`src/rtl/uart_rx_fifo.sv`:
```
// Oversampling UART receiver with majority vote, break handling and output FIFO.
// Define UART_RX_PARITY_EN to add a parity bit between data and stop.
module uart_rx_fifo #(
  parameter int CLK_HZ     = 50_000_000,
  parameter int BAUD       = 31250,
  parameter int DATA_BITS  = 8,
  parameter int FIFO_DEPTH = 4,
  parameter int PARITY_ODD = 0
) (
  input  logic                          clk_i,
  input  logic                          rst_i,
  input  logic                          rx_i,
  output logic [DATA_BITS-1:0]          data_o,
  output logic                          ferr_o,
  output logic                          perr_o,
  output logic                          valid_o,
  input  logic                          ready_i,
  output logic [$clog2(FIFO_DEPTH):0]   level_o,
  output logic                          overrun_o,
  input  logic                          clr_i,
  output logic                          busy_o
);

  localparam int CPB  = CLK_HZ / BAUD;
  localparam int HALF = CPB / 2;
  localparam int CW   = $clog2(CPB);
  localparam int BW   = $clog2(DATA_BITS);
  localparam int PW   = $clog2(FIFO_DEPTH);
  localparam int LW   = PW + 1;
`ifdef UART_RX_PARITY_EN
  localparam int EW   = DATA_BITS + 2;
`else
  localparam int EW   = DATA_BITS + 1;
`endif

  if (CPB < 8) begin : g_bad_cpb
    $error("uart_rx_fifo: CLK_HZ/BAUD must be >= 8");
  end
  if (DATA_BITS < 5 || DATA_BITS > 9) begin : g_bad_db
    $error("uart_rx_fifo: DATA_BITS must be 5..9");
  end
  if (FIFO_DEPTH < 2 || (FIFO_DEPTH & (FIFO_DEPTH - 1)) != 0) begin : g_bad_depth
    $error("uart_rx_fifo: FIFO_DEPTH must be a power of two >= 2");
  end
  if (PARITY_ODD != 0 && PARITY_ODD != 1) begin : g_bad_odd
    $error("uart_rx_fifo: PARITY_ODD must be 0 or 1");
  end

  typedef enum logic [2:0] {
    S_IDLE,
    S_START,
    S_DATA,
`ifdef UART_RX_PARITY_EN
    S_PARITY,
`endif
    S_STOP,
    S_BREAK
  } state_e;

  state_e                state_q, state_d;
  logic                  rx_meta_q, rxs_q;
  logic [CW-1:0]         cyc_q, cyc_d;
  logic [BW-1:0]         bit_q, bit_d;
  logic [DATA_BITS-1:0]  shift_q, shift_d;
  logic                  s0_q, s0_d, s1_q, s1_d;
  logic                  vote, at_s0, at_s1, at_mid, at_end;
  logic                  push, push_ferr;
  logic [EW-1:0]         din;

  logic [EW-1:0]         mem_q [FIFO_DEPTH];
  logic [EW-1:0]         mem_d [FIFO_DEPTH];
  logic [EW-1:0]         head_q, head_d;
  logic [PW-1:0]         wr_ptr_q, wr_ptr_d;
  logic [PW-1:0]         rd_ptr_q, rd_ptr_d, rd_nxt;
  logic [LW-1:0]         count_q, count_d;
  logic                  overrun_q, overrun_d;
  logic                  do_push, do_pop, full;

`ifdef UART_RX_PARITY_EN
  logic                  perr_q, perr_d;
`endif

  assign at_s0  = (cyc_q == CW'(HALF - 1));
  assign at_s1  = (cyc_q == CW'(HALF));
  assign at_mid = (cyc_q == CW'(HALF + 1));
  assign at_end = (cyc_q == CW'(CPB - 1));
  assign vote   = (s0_q & s1_q) | (s0_q & rxs_q) | (s1_q & rxs_q);

  always_comb begin
    state_d   = state_q;
    cyc_d     = cyc_q;
    bit_d     = bit_q;
    shift_d   = shift_q;
    s0_d      = s0_q;
    s1_d      = s1_q;
    push      = 1'b0;
    push_ferr = 1'b0;
`ifdef UART_RX_PARITY_EN
    perr_d    = perr_q;
`endif
    if (state_q != S_IDLE && state_q != S_BREAK) begin
      cyc_d = at_end ? '0 : cyc_q + 1'b1;
      if (at_s0) s0_d = rxs_q;
      if (at_s1) s1_d = rxs_q;
    end
    unique case (state_q)
      S_IDLE: begin
        if (!rxs_q) begin
          state_d = S_START;
          cyc_d   = '0;
          bit_d   = '0;
`ifdef UART_RX_PARITY_EN
          perr_d  = 1'b0;
`endif
        end
      end
      S_START: begin
        if (at_mid && vote) state_d = S_IDLE;
        else if (at_end)    state_d = S_DATA;
      end
      S_DATA: begin
        if (at_mid) shift_d = {vote, shift_q[DATA_BITS-1:1]};
        if (at_end) begin
          bit_d = bit_q + 1'b1;
          if (bit_q == BW'(DATA_BITS - 1)) begin
`ifdef UART_RX_PARITY_EN
            state_d = S_PARITY;
`else
            state_d = S_STOP;
`endif
          end
        end
      end
`ifdef UART_RX_PARITY_EN
      S_PARITY: begin
        if (at_mid) perr_d = vote ^ (^shift_q) ^ PARITY_ODD[0];
        if (at_end) state_d = S_STOP;
      end
`endif
      S_STOP: begin
        // Push at mid-stop so the next start edge has half a bit of slack.
        if (at_mid) begin
          push      = 1'b1;
          push_ferr = ~vote;
          state_d   = vote ? S_IDLE : S_BREAK;
        end
      end
      S_BREAK: begin
        if (rxs_q) state_d = S_IDLE;
      end
      default: state_d = S_IDLE;
    endcase
  end

`ifdef UART_RX_PARITY_EN
  assign din = {perr_q, push_ferr, shift_q};
`else
  assign din = {push_ferr, shift_q};
`endif

  assign full    = (count_q == LW'(FIFO_DEPTH));
  assign do_pop  = valid_o & ready_i;
  assign do_push = push & (~full | do_pop);
  assign rd_nxt  = rd_ptr_q + 1'b1;

  always_comb begin
    mem_d     = mem_q;
    head_d    = head_q;
    wr_ptr_d  = wr_ptr_q;
    rd_ptr_d  = rd_ptr_q;
    count_d   = count_q;
    overrun_d = overrun_q;
    if (do_push) begin
      mem_d[wr_ptr_q] = din;
      wr_ptr_d        = wr_ptr_q + 1'b1;
    end
    if (do_pop) rd_ptr_d = rd_nxt;
    unique case ({do_push, do_pop})
      2'b10:   count_d = count_q + 1'b1;
      2'b01:   count_d = count_q - 1'b1;
      default: count_d = count_q;
    endcase
    // Head register mirrors mem[rd_ptr] so outputs stay flop-driven.
    if (do_pop) begin
      if (count_q > LW'(1)) head_d = mem_q[rd_nxt];
      else if (do_push)     head_d = din;
    end else if (do_push && count_q == '0) begin
      head_d = din;
    end
    if (clr_i)                     overrun_d = 1'b0;
    else if (push && full && !do_pop) overrun_d = 1'b1;
  end

  always_ff @(posedge clk_i) begin
    if (rst_i) begin
      rx_meta_q <= 1'b1;
      rxs_q     <= 1'b1;
      state_q   <= S_IDLE;
      cyc_q     <= '0;
      bit_q     <= '0;
      shift_q   <= '0;
      s0_q      <= 1'b1;
      s1_q      <= 1'b1;
      head_q    <= '0;
      wr_ptr_q  <= '0;
      rd_ptr_q  <= '0;
      count_q   <= '0;
      overrun_q <= 1'b0;
      for (int i = 0; i < FIFO_DEPTH; i++) mem_q[i] <= '0;
`ifdef UART_RX_PARITY_EN
      perr_q    <= 1'b0;
`endif
    end else begin
      rx_meta_q <= rx_i;
      rxs_q     <= rx_meta_q;
      state_q   <= state_d;
      cyc_q     <= cyc_d;
      bit_q     <= bit_d;
      shift_q   <= shift_d;
      s0_q      <= s0_d;
      s1_q      <= s1_d;
      head_q    <= head_d;
      wr_ptr_q  <= wr_ptr_d;
      rd_ptr_q  <= rd_ptr_d;
      count_q   <= count_d;
      overrun_q <= overrun_d;
      mem_q     <= mem_d;
`ifdef UART_RX_PARITY_EN
      perr_q    <= perr_d;
`endif
    end
  end

  assign data_o    = head_q[DATA_BITS-1:0];
  assign ferr_o    = head_q[DATA_BITS];
`ifdef UART_RX_PARITY_EN
  assign perr_o    = head_q[DATA_BITS+1];
`else
  assign perr_o    = 1'b0;
`endif
  assign valid_o   = (count_q != '0);
  assign level_o   = count_q;
  assign overrun_o = overrun_q;
  assign busy_o    = (state_q != S_IDLE);

endmodule

```
`config.mk`:
```
export PLATFORM = ihp-sg13g2
export DESIGN_NAME = uart_rx_fifo
export DESIGN_NICKNAME = d
export VERILOG_FILES = /design/src/rtl/uart_rx_fifo.sv
export SDC_FILE = /design/constraint.sdc
export NUM_CORES = 1
export LEC_CHECK = 0
export BUFFER_PORTS_ARGS = -buffer_cell sg13g2_buf_4
export CAP_MARGIN = 30
export CORE_ASPECT_RATIO = 0.8
export CORE_MARGIN = 18
export CORE_UTILIZATION = 35
export DETAILED_ROUTE_END_ITERATION = 6
export PLACE_DENSITY = 0.55
export SYNTH_ARGS = -nofsm -noshare
export SYNTH_HDL_FRONTEND = slang
export SYNTH_SLANG_ARGS = --single-unit
export TNS_END_PERCENT = 5
```
`constraint.sdc`:
```
create_clock -name clk_i -period 1.84 [get_ports clk_i]
set_input_delay 0.368 -clock clk_i [delete_from_list [all_inputs] [get_ports clk_i]]
set_output_delay 0.368 -clock clk_i [all_outputs]
set_load 0.02 [all_outputs]
```
==> results by stage, run 1 <==
Detailed routing:
- For this block, the routed nets add up to ~13 mm of wire.
- The count of unresolved DRC violations after routing is 0.
- Dividing the detail-routed wire length by the instance count gives 22.77 µm.
- After detailed routing, the Metal3 layer carries a little under 7 mm of wire.
- In the routed layout, each cell is associated on average with a via count of between 5 and 6.
- The length of routed Metal4 wiring is 268 µm.
- The detailed router put a total of approximately 6.4 mm of wire on Metal2.
- The number of search-and-repair iterations in the first detailed-routing pass is 4.
- For this block, the initial DRC count from the detailed router was between 100 and 150.
- In this run the remaining antenna-violating nets after routing total 0.
- The final route contains 3,353 vias.

STA:
- The aggregate negative setup slack is 0 ps.
- The relative slew slack is 0.8805.
- The maximum clock frequency is approximately 620 MHz.
- Setup violations remaining at the end of the flow were counted as 0.
- The post-layout minimum cycle time is about 1600 ps.
- The number of failing hold endpoints at the final stage was 0.
- Setup slack closes at approximately 240 ps.
- At the pin with the least slew margin, the transition time is between 200 and 300 ps.
- The count of final max-slew check failures is 0.
- The number of max-fanout violations in the final report came to 1.
- The final critical-path share of the clock period is 0.8698.
- The clock arrives with 7.602 ps of skew.
- Setup repair after global routing left no endpoint under its margin.

Die:
- 21 I/O pins were placed.
- The floorplan has 35 rows.
- The count of inserted tapcells is 0.
- The die footprint is approximately 35,000 µm².
- The chip width is approximately 200 µm.
- The die height is about 170 µm.
- For this configuration, the core starts out at a cell density of 0.3579.
- The core region is 22,290 µm².

Global route:
- Entering global routing, the biggest net connects 17 pins.
- The first global-routing pass estimated 22.10 mm of wire.
- For this run the aggregate overflow at the end of global routing stands at 0.
- For this run, global-route usage on Metal4 was measured as 0.0006501.
- The initial antenna violation count was 0.
- The number of global-route vias before repair is between 3,000 and 4,000.
- Across every metal layer, demand over resource in global routing totals 0.05536.
- In this run the most used layer during global routing was Metal2.
- The Metal3 track demand over resource is 0.09859.
- The Metal2 global-route usage is 0.1251.

Place:
- The post-placement cell area is 8637 µm².
- The congestion estimate from routability-driven global placement came to between 0.4 and 0.5.
- At the placement stage, the worst setup path has a slack of 258.7 ps.
- The count of buffers inserted at the top-level ports is 19.
- The HPWL after detailed placement is about 10 mm.

Power and ir drop:
- Power spread over the standard cell area amounts to 477.0 nW/µm².
- The internal power is about 3800 µW.
- The net switching power of the design is 709.2 µW.
- The largest voltage drop on the vdd net is between 0.009 and 0.01 V.
- The standby leakage power is 0.8456 µW.
- Of the total power, combinational logic draws 0.034.
- Of the total power, registers draw 0.541.
- The switching part of the total is 0.1571.
- The share of total power dissipated in the clock network is 0.425.

Clock tree:
- CTS saw about 80 sinks.
- Clock-pin slew was measured on the worst setup and hold paths at ~30 ps.
- The H-tree generated during clock tree synthesis spans 4 levels.
- TritonCTS built the clock tree.
- The root buffer cell chosen for the clock tree is buf_8.
- After clock tree synthesis, the setup repair step added 0 buffers.
- After clock tree synthesis, the flow added hold-fix buffers numbering 0.
- Clock latency on the worst-skew pair, taken at its later pin, is about 300 ps.
- The post-cts resize count is 0.
- The maximum root-to-sink buffer count is 2.
- Clock tree synthesis inserted a total of 17 buffers.

Setup path:
- STA classifies the critical path startpoint as a flop.
- The kind of critical path is reg -> reg.
- In this run the critical register-to-register path is captured at mem_q[27]$_SDFFE_PP0P_.
- Of all nets on the critical path, the largest fanout is 7.
- The kind of capture point of the worst setup path is a flop.
- The minimum setup slack among reg-to-reg paths is about 240 ps.
- Data arrives at the worst endpoint at around 1800 ps.
- STA puts the critical path data required time at 2010 ps.
- The depth of the most critical reg-to-reg path is 8.
- In this run the critical register-to-register path is launched from cyc_q[4]$_SDFF_PP0_.

Final layout:
- Summing all non-filler instances in the final layout gives an area of between 9000 and 10,000 µm².
- In the final layout, flip-flops and latches occupy between 4000 and 5000 µm².
- In the final layout, the share of cells above drive strength 1 is 0.1000.
- The area of combinational cells with multiple inputs is 3429 µm².
- The layout-stage area growth over the synthesis result is 18.60%.
- 0 antenna diodes ended up in the layout.
- The layout filler cell count is between 1,000 and 1,500.
- After the last flow step, the layout net total stands at between 500 and 600.

Yosys:
- The number of warning messages in the yosys log is 1.
- In the synthesized netlist the dominant register cell turns out to be dfrbpq_1.
- The mean post-synth cell area is roughly 17 µm².
- The cell area that synthesis handed to floorplanning was approximately 8000 µm².
- By count the netlist is led by 82 x dfrbpq_1, 78 x nand2_1, 52 x a21oi_1.
- The netlist uses 37 different library cells.
- The cell count after synthesis is 464.
- The proportion of netlist area held by the largest area contributor is 0.5035.
- In the post-synthesis netlist, the cell with the most instances is dfrbpq_1.
- In the post-synthesis netlist, the biggest area contributors are dfrbpq_1 50%, nand2_1 7.1%, a21oi_1 5.9%.
- After synthesis the netlist holds a flip-flop and latch count of between 80 and 90.
- The share of the Yosys chip area taken by registers is 0.5035.
- The cell type with the largest total area after synthesis is dfrbpq_1.

Worst hold path:
- The hold path endpoint is overrun_o$_SDFFE_PP0P_.
- The worst hold path passes through 2 cells.
- The tightest min-delay check is of the in -> reg type.
- The origin of the worst min-delay path is clr_i.

Run status:
- The final reports fail on fanout limit.
- The flow ran to the end, but the final reports show violations.

Job:
- Across the run, the number of max-cap violations was 0.
-- layout by cell type, fill, tap and decap left out, types with 5 or more instances in the layout --
| cell type | synthesis | final |
|---|---|---|
| a21oi_2 | 6 | 6 |
| xor2_1 | 9 | 9 |
| nand2_1 | 78 | 78 |
| tiehi | 1 | 82 |
| or2_1 | 6 | 6 |
| nand2b_1 | 29 | 29 |
| nand4_1 | 8 | 8 |
| buf_4 | 2 | 19 |
| o21ai_1 | 9 | 9 |
| xnor2_1 | 6 | 6 |
| a21oi_1 | 52 | 52 |
| buf_16 | 0 | 16 |
| dfrbpq_1 | 82 | 82 |
| mux4_1 | 9 | 9 |
| inv_1 | 11 | 25 |
| buf_1 | 24 | 26 |
| nor3_1 | 14 | 14 |
| mux2_1 | 13 | 13 |
| buf_2 | 2 | 7 |
| nor2b_1 | 5 | 5 |
| nand3_1 | 14 | 14 |
| nor2_1 | 41 | 41 |
-- worst max-delay path: stages (launching register included) --
cell	delay (ps)
dfrbpq_1	220
nand2b_1	130
nor4_2	220
nand4_1	170
buf_1	160
nor3_2	230
buf_2	190
nand2b_1	100
a21oi_2	50
-- through the flow --
stage / hold WS (ps) / cells / utilization / power [µW]
after global placement: 272.9 / 559 / 0.3875 / 2614
after detailed placement: 270.2 / 559 / 0.3875 / 2614
after global routing: 176.9 / 590 / 0.4245 / 4645
final: 200.8 / 590 / 0.4245 / 4513
after CTS: 177.4 / 590 / 0.4245 / 4552
after floorplan: 266.5 / 545 / - / 2573
-- power groups by stage --
| stage | sequential (µW) | clock, µW | combinational (µW) |
|---|---|---|---|
| after floorplan | 2450 | 0 | 121 |
| after global placement | 2470 | 0 | 149 |
| after detailed placement | 2470 | 0 | 149 |
| after CTS | 2440 | 1960 | 152 |
| after global routing | 2440 | 2030 | 174 |
| final | 2440 | 1920 | 152 |
-- state kept, by name, indices dropped and copies added (netlist names) --
signal     flops
s1_q           1
level_o        3
wr_ptr_q       2
rxs_q          1
rd_ptr_q       2
overrun_o      1
head_q         9
rx_meta_q      1
state_q        3
cyc_q         11
mem_q         36
s0_q           1
bit_q          3
shift_q        8
-- cells by family after synthesis --
logic type,share of synthesized area
AND/OR/NAND/NOR,0.2388
XOR/XNOR,0.02729
AO/OA/AOI/OAI,0.09119
multiplexers,0.07255
flip-flops,0.5035
other,0.001819
buffers and inverters,0.06482
-- worst max path at each step --
stage	startpoint	to	cells after the start
final	cyc_q[4]$_SDFF_PP0_	mem_q[27]$_SDFFE_PP0P_	8
after global routing	cyc_q[4]$_SDFF_PP0_	mem_q[28]$_SDFFE_PP0P_	8
after CTS	cyc_q[4]$_SDFF_PP0_	mem_q[27]$_SDFFE_PP0P_	8
after detailed placement	cyc_q[4]$_SDFF_PP0_	mem_q[27]$_SDFFE_PP0P_	8
after global placement	cyc_q[4]$_SDFF_PP0_	mem_q[27]$_SDFFE_PP0P_	8
after floorplan	cyc_q[6]$_SDFF_PP0_	mem_q[35]$_SDFFE_PP0P_	8
-- metal layers --
layer,up-vias,part of all wire
Metal2,1501,0.47
Metal5,-,0
Metal3,52,0.51
Metal1,1800,-
Metal4,0,0.020
-- cell type report --
type	count	area share
Inverter	11	0.006328
Sequential cell	82	0.4245
Tie cell	83	0.06366
Clock inverter	14	0.008054
Clock buffer	17	0.07919
Timing Repair Buffer	52	0.05580
Multi-Input combinational cell	331	0.3624
Power figures use the tool's default switching activity.
==> run 2: changes to the inputs <==
Settings changed: SETUP_SLACK_MARGIN set to 0.4.
==> run 2 against run 1 <==
Effect of this change:
- the flow still finishes with violations (fanout limit)
- sequential power about the same
- setup slack better by 120 ps
- critical path type unchanged
- die area unchanged
- count of clock-buffer cells in the layout unchanged
- sequential cell count unchanged
- utilization up 1.3 points
- via count up 1.5%
- design area up 3.0%
- cell count up 3.2%
==> results by stage, run 2 (synthesis gave the netlist of run 1 again) <==
Place:
- The worst slack at placement is 258.7 ps (unchanged).
- The placer's final routability congestion estimate is 0.4401 (unchanged).
- The count of buffers inserted at the top-level ports is 19 (unchanged).
- The post-placement cell area is 8637 µm² (unchanged).
- The post-detailed-placement half-perimeter wirelength is 10.16 mm (unchanged).

STA:
- The final critical-path share of the clock period came to 0.8057 (-0.06418).
- The final worst-path setup slack is 357.6 ps (+118.1 ps).
- Setup repair after global routing could not meet its margin everywhere.
- The final hold slack was 200.2 ps (-0.6080 ps).
- The number of failing hold endpoints at the final stage came to 0 (unchanged).
- The post-layout minimum cycle time came to 1482 ps (-118.1 ps).
- The number of max-fanout violations in the final report is 1 (unchanged).
- The aggregate negative setup slack came to 0 ps (unchanged).
- The relative slew slack was 0.8813 (about the same).
- The transition time of the tightest slew-check pin is 297.6 ps (-2.141 ps).
- The maximum clock frequency came to 674.6 MHz (+8.0%).
- The setup violation total in the final timing report was 0 (unchanged).
- The count of final max-slew check failures is 0 (unchanged).
- The clock skew is 8.208 ps (+0.6053 ps).

Final layout:
- The layout-stage area growth over the synthesis result is 22.15%.
- The summed area of non-filler cells in the final layout is 9745 µm² (+3.0%).
- The number of antenna repair diodes is 0 (unchanged).
- The number of nets in the layout is 602 (+3.3%).
- In the final layout, the registers with the most flip-flops are mem_q (36), cyc_q (11), head_q (9).
- The largest register by flop count is mem_q.
- The ratio of cells with drive above 1 in the final layout came to 0.1478 (+0.04778).
- Leaving out fill and tap cells, the most frequent cell in the layout is tiehi.
- In the layout the commonest cells are 82 x tiehi, 78 x dfrbpq_1, 77 x nand2_1.
- The number of flip-flops in the largest register is 36 (unchanged).

Die:
- The number of placed I/O pins is 21 (unchanged).
- The area of the placeable core was 22,290 µm² (unchanged).
- The count of inserted tapcells is 0 (unchanged).
- The number of cell rows is 35 (unchanged).
- The die footprint is 35,030 µm² (unchanged).
- The initial core utilization is 0.3579 (unchanged).
- The die height came to 171.0 µm (unchanged).
- The chip width is 204.8 µm (unchanged).

Clock tree:
- The number of buffers created by CTS is 17 (unchanged).
- The maximum root-to-sink buffer count is 2 (unchanged).
- The clock edge transition at the registers on the reported setup and hold paths came to 30 ps (about the same).
- The total clock sinks was 82 (unchanged).
- TritonCTS built the clock tree.
- The clock root buffer is buf_8.
- The maximum level of the CTS H-tree was 4 (unchanged).
- The insertion delay of the later-clocked pin in the worst-skew pair came to 300 ps (about the same).

Setup path:
- The worst-path cell with the longest stage delay is nor4_2.
- Traced cell by cell, the critical path runs through nand2b_2 -> nor4_2 -> buf_2 -> buf_8 -> buf_1 -> nand4_1 -> nand3_1 -> and2_1 -> mux2_1.
- Tracing the worst setup path back leads to its startpoint at cyc_q[6]$_SDFF_PP0_.
- The kind of critical path is reg -> reg.
- The arrival time reported for the critical path endpoint came to 1660 ps (-110 ps).
- The kind of capture point of the worst setup path is a flop.
- The startpoint of the lowest-slack register-to-register path is cyc_q[6]$_SDFF_PP0_.
- The startpoint kind of the worst setup timing path is a flop.
- The maximum single-stage delay on the critical path is 210 ps (-20 ps).
- The worst endpoint required time is 2020 ps (about the same).
- The highest net fanout along the worst path is 3 (-4).

Global route:
- The initial antenna violation count was 0 (unchanged).
- The number of global-route vias before repair is 3,563 (+0.71%).
- The residual overflow from global routing is 0 (unchanged).
- The global-route total usage across every layer is 0.05583 (+0.0004772).
- The first-pass GRT wire length is 22.28 mm (+0.81%).
- The maximum number of pins on one net before global-route repair was 17 (unchanged).

Worst hold path:
- The worst hold path begins at clr_i.
- The worst hold path class is in -> reg.

Run status:
- The flow ran to the end, but the final reports show violations.
- The checks that failed: fanout limit.

Detailed routing:
- The total wire length was 13.80 mm (+2.7%).
- The first-iteration detailed-routing DRC count came to 182 (+33%).
- The number of vias in the routed layout was 3,402 (+1.5%).
- The count of unresolved DRC violations after routing is 0 (unchanged).
- The routed wirelength normalized by instance count is 22.67 µm (-0.46%).
- The number of search-and-repair iterations in the first detailed-routing pass came to 4 (unchanged).
- The post-route antenna net violation count is 0 (unchanged).
- The via count normalized by instance count is 5.586 (-1.7%).

Power and ir drop:
- The standby leakage power is 0.8350 µW (-1.3%).
- The largest voltage drop on the vdd net is 0.009565 V (+2.4%).
- The total power divided by cell area is 464.0 nW/µm² (-2.7%).

Job:
- The count of max-cap constraint violations was 0 (unchanged).
-- run 2: cell count changes in the layout (fill, tap and decap cells not counted), moves of 4 or more --
cell / before / now
nor2_2: 2 / 12
buf_8: 1 / 5
nor2_1: 41 / 31
buf_1: 26 / 32
buf_2: 7 / 14
dfrbpq_2: 0 / 4
dfrbpq_1: 82 / 78
-- run 2: stage by stage --
stage / cells / total power (µW) / util
2_1_floorplan: 545 / 2573 / -
3_3_place_gp: 559 / 2614 / 0.3875
3_5_place_dp: 559 / 2614 / 0.3875
4_1_cts: 599 / 4552 / 0.4282
5_1_grt: 609 / 4649 / 0.4372
6_report: 609 / 4522 / 0.4372
-- run 2: final timing paths --
| check | to | slack [ps] | depth (start not counted) |
|---|---|---|---|
| worst max-delay path | state_q[0]$_SDFFE_PP0P_ | 360 | 9 |
| worst min register to register | rxs_q$_SDFF_PP1_ | 280 | 1 |
| worst min-delay path | overrun_o$_SDFFE_PP0P_ | 200 | 2 |
| worst max register to register | state_q[0]$_SDFFE_PP0P_ | 360 | 9 |
-- run 2: critical path, delay by kind of cell, from the launching register on --
kind          cells  cell delay, ps
mux               1             170
buf+inv           3             290
flops             1             180
simple gates      5             720
-- run 2: routing by layer --
| metal | track usage | vias to the layer above | routed length (µm) |
|---|---|---|---|
| Metal3 | 0.09849 | 32 | 6853 |
| Metal5 | 0 | - | 0 |
| Metal2 | 0.1274 | 1536 | 6798 |
| Metal1 | - | 1834 | - |
| Metal4 | 0.0006501 | 0 | 152 |
-- run 2: repair_timing --
action | 4_1_cts | 5_1_grt
resized for setup | 8 | 23
hold buffers | 0 | 0
pin swaps | 6 | 10
setup buffers | 9 | 10
endpoints found under the setup margin | 48 | 64
-- run 2: power breakdown --
part,internal (µW),switching (µW),total (µW)
logic,54.8,103,157
clock network,1320,597,1920
registers,2430,17.2,2440
-- run 2: layout make-up --
| class | count | area (µm²) |
|---|---|---|
| clock inverters | 14 | 76.20 |
| inverters | 11 | 59.88 |
| flip-flops and latches | 82 | 4024 |
| clock buffers | 17 | 749.3 |
| fillers | 1345 | 12540 |
| tie cells | 83 | 602.4 |
| multi-input cells | 331 | 3475 |
| repair buffers | 71 | 758.4 |
==> run 3: changes to the inputs <==
Clock period 1.84 ns to 1.4 ns, I/O delays scaled along.
==> run 3 against run 2 <==
Effect of this change:
- the flow still finishes with violations (fanout limit)
- first-iteration DRC count decreased by 3.3%
- fmax up 12%
- sequential power up 32%
- critical path type unchanged
- clock skew rose by 6.6 ps
- routed wire length grew 3.3%
- sequential share of layout area decreased by 1.2 points
- critical path depth is 1 lower
- count of clock-buffer cells in the layout grew 1
- highest routed layer unchanged
- critical endpoint is now mem_q[34]$_SDFFE_PP0P_
- sequential cell count unchanged
- combinational power rose by 43%
- largest cell class unchanged
==> results by stage, run 3 (synthesis gave the netlist of run 1 again) <==
Place:
- The count of buffers inserted at the top-level ports was 19 (unchanged).
- The post-detailed-placement half-perimeter wirelength is 10.50 mm (+3.4%).
- The cell count after placement is 578 (+3.4%).
- The post-placement cell area is 8831 µm² (+2.2%).
- The worst slack at placement is -42.33 ps (-301.0 ps).
- The placer's final routability congestion estimate is 0.4403 (about the same).

Final layout:
- The most frequent standard cell in the layout excluding fill and tap cells is tiehi.
- The number of nets in the layout is 621 (+3.2%).
- The area of combinational cells with multiple inputs is 3520 µm² (+1.3%).
- The ratio of cells with drive above 1 in the final layout came to 0.1717 (+0.02392).
- In the layout the commonest cells are 82 x tiehi, 77 x dfrbpq_1, 75 x nand2_1.
- The layout filler cell count came to 1,311 (-2.5%).
- From synthesis to final layout, the design area changed by 25.74%.
- The summed area of non-filler cells in the final layout is 10,030 µm² (+2.9%).
- The number of non-filler instances in the completed layout is 629 (+3.3%).
- The area used by sequential logic in the layout is 4026 µm² (about the same).
- The number of antenna repair diodes is 0 (unchanged).
- The number of flip-flops in the largest register came to 36 (unchanged).
- Counting flops per register, the top entry is mem_q.
- The largest registers in the layout are mem_q (36), cyc_q (11), head_q (9).

Clock tree:
- The insertion delay of the later-clocked pin in the worst-skew pair was 300 ps (about the same).
- The number of buffers created by CTS came to 17 (unchanged).
- The maximum level of the CTS H-tree came to 4 (unchanged).
- The clock root buffer is buf_8.
- TritonCTS built the clock tree.
- The total clock sinks is 82 (unchanged).
- The maximum root-to-sink buffer count is 2 (unchanged).
- The number of hold-repair buffers added at the cts stage is 0 (unchanged).
- The clock edge transition at the registers on the reported setup and hold paths came to 30 ps (about the same).

STA:
- The number of failing hold endpoints at the final stage is 0 (unchanged).
- Setup repair after global routing could not meet its margin everywhere.
- The maximum clock frequency came to 756.9 MHz (+12%).
- The relative slew slack is 0.9165 (+0.03520).
- The final hold slack came to 111.5 ps (-88.71 ps).
- The final worst-path setup slack came to 78.89 ps (-278.7 ps).
- The transition time of the tightest slew-check pin came to 209.3 ps (-88.26 ps).
- The final critical-path share of the clock period is 0.9436 (+0.1380).
- The clock skew is 14.83 ps (+6.624 ps).
- The post-layout minimum cycle time is 1321 ps (-161.3 ps).
- The count of final max-slew check failures was 0 (unchanged).
- The setup violation total in the final timing report is 0 (unchanged).
- The number of max-fanout violations in the final report is 1 (unchanged).

Detailed routing:
- The count of unresolved DRC violations after routing is 0 (unchanged).
- The total wire length came to 14.26 mm (+3.3%).
- The routed wirelength normalized by instance count is 22.66 µm (about the same).
- The top routing layer in use is Metal4.
- The number of search-and-repair iterations in the first detailed-routing pass was 4 (unchanged).
- The length of routed Metal3 wiring is 6.987 mm (+2.0%).
- The detailed-routing wirelength on Metal2 is 7.161 mm (+5.3%).
- The first-iteration detailed-routing DRC count is 176 (-3.3%).
- The via count normalized by instance count came to 5.482 (-1.9%).
- The length of routed Metal4 wiring came to 106 µm (-30%).
- The post-route antenna net violation count was 0 (unchanged).
- The number of vias in the routed layout was 3,448 (+1.4%).

Worst hold path:
- The worst hold path class is in -> reg.
- The startpoint identified for the worst hold timing path is clr_i.
- The hold path endpoint is overrun_o$_SDFFE_PP0P_.
- The number of cells on the worst hold path is 2 (unchanged).

Setup path:
- The worst endpoint required time came to 1560 ps (-460 ps).
- The worst setup path is launched from a flop.
- The arrival time reported for the critical path endpoint is 1480 ps (-180 ps).
- Traced cell by cell, the critical path runs through nor2b_1 -> and3_1 -> nand4_1 -> buf_2 -> nor3_2 -> buf_8 -> nand2b_1 -> a21oi_2.
- The highest net fanout along the worst path was 8 (+5).
- The critical path is of the reg -> reg type.
- The maximum single-stage delay on the critical path is 190 ps (-20 ps).
- The startpoint of the worst setup timing path is state_q[1]$_SDFFE_PP0P_.
- The depth of the most critical reg-to-reg path came to 8 (-1).
- The minimum setup slack among reg-to-reg paths came to 80 ps (-280 ps).
- The worst flop-to-flop path endpoint is mem_q[34]$_SDFFE_PP0P_.
- For this design, the slowest cell found on the critical path is nor3_2.
- The worst register-to-register path begins at state_q[1]$_SDFFE_PP0P_.
- STA classifies the critical path endpoint as a flop.

Die:
- The count of inserted tapcells is 0 (unchanged).
- The area of the placeable core came to 22,290 µm² (unchanged).
- The number of cell rows is 35 (unchanged).
- The chip width is 204.8 µm (unchanged).
- The die footprint came to 35,030 µm² (unchanged).
- The initial core utilization is 0.3579 (unchanged).
- The number of placed I/O pins is 21 (unchanged).
- The die height came to 171.0 µm (unchanged).

Run status:
- The run finished, with violations left.
- The checks that failed: fanout limit.

Global route:
- The number of global-route vias before repair is 3,683 (+3.4%).
- The global-route total usage across every layer is 0.05794 (+0.002105).
- The residual overflow from global routing is 0 (unchanged).
- The maximum number of pins on one net before global-route repair came to 17 (unchanged).
- The initial antenna violation count is 0 (unchanged).
- The first-pass GRT wire length is 23.15 mm (+3.9%).

Power and ir drop:
- The largest voltage drop on the vdd net was 0.03650 V (+280%).
- The total power divided by cell area is 595.5 nW/µm² (+28%).
- The standby leakage power is 0.8226 µW (-1.5%).

Job:
- The count of max-cap constraint violations is 0 (unchanged).
[run 3: how the worst max path moves through the flow]
| stage | depth (start not counted) | end |
|---|---|---|
| 6_report | 8 | mem_q[34]$_SDFFE_PP0P_ |
| 5_1_grt | 8 | mem_q[4]$_SDFFE_PP0P_ |
| 4_1_cts | 5 | busy_o |
| 3_5_place_dp | 8 | mem_q[34]$_SDFFE_PP0P_ |
| 3_3_place_gp | 8 | mem_q[3]$_SDFFE_PP0P_ |
| 2_1_floorplan | 8 | mem_q[35]$_SDFFE_PP0P_ |
[run 3: cell type report]
cell class | count | share of cell area
Sequential cell | 82 | 0.4013
Clock buffer | 18 | 0.07542
Inverter | 11 | 0.006149
Clock inverter | 14 | 0.007596
Tie cell | 83 | 0.06005
Multi-Input combinational cell | 331 | 0.3509
Timing Repair Buffer | 90 | 0.09857
[run 3: power by group]
part | switching [µW] | internal [µW]
sequential | 20.7 | 3190
clock | 791 | 1750
combinational | 139 | 84.7
total | 951 | 5020
[run 3: repair_timing]
item,4_1_cts,5_1_grt
setup buffers,14,5
gates resized for setup,20,29
endpoints found under the hold margin,0,0
endpoints found under the setup margin,85,85
pin swaps,9,11
[run 3: metrics by stage]
stage | total power (µW) | setup TNS (ps) | util
finish | 5974 | 0 | 0.4501
global route | 6140 | -233.8 | 0.4501
CTS | 5996 | 0 | 0.4431
detailed placement | 3447 | -172.0 | 0.3962
global placement | 3444 | 0 | 0.3962
floorplan | 3382 | 0 | -
[run 3: per-layer routing]
layer | vias up | GRT usage
Metal5 | - | 0
Metal1 | 1875 | -
Metal4 | 0 | 0
Metal3 | 34 | 0.1012
Metal2 | 1539 | 0.1342
[run 3: worst max-delay path: cells and delay by family, from the launching register on]
family                 cells  cell delay [ps]
buffers and inverters      2              280
DFF                        1              170
and+or+nand+nor            5              680
AOI/OAI and AO/OA          1               60
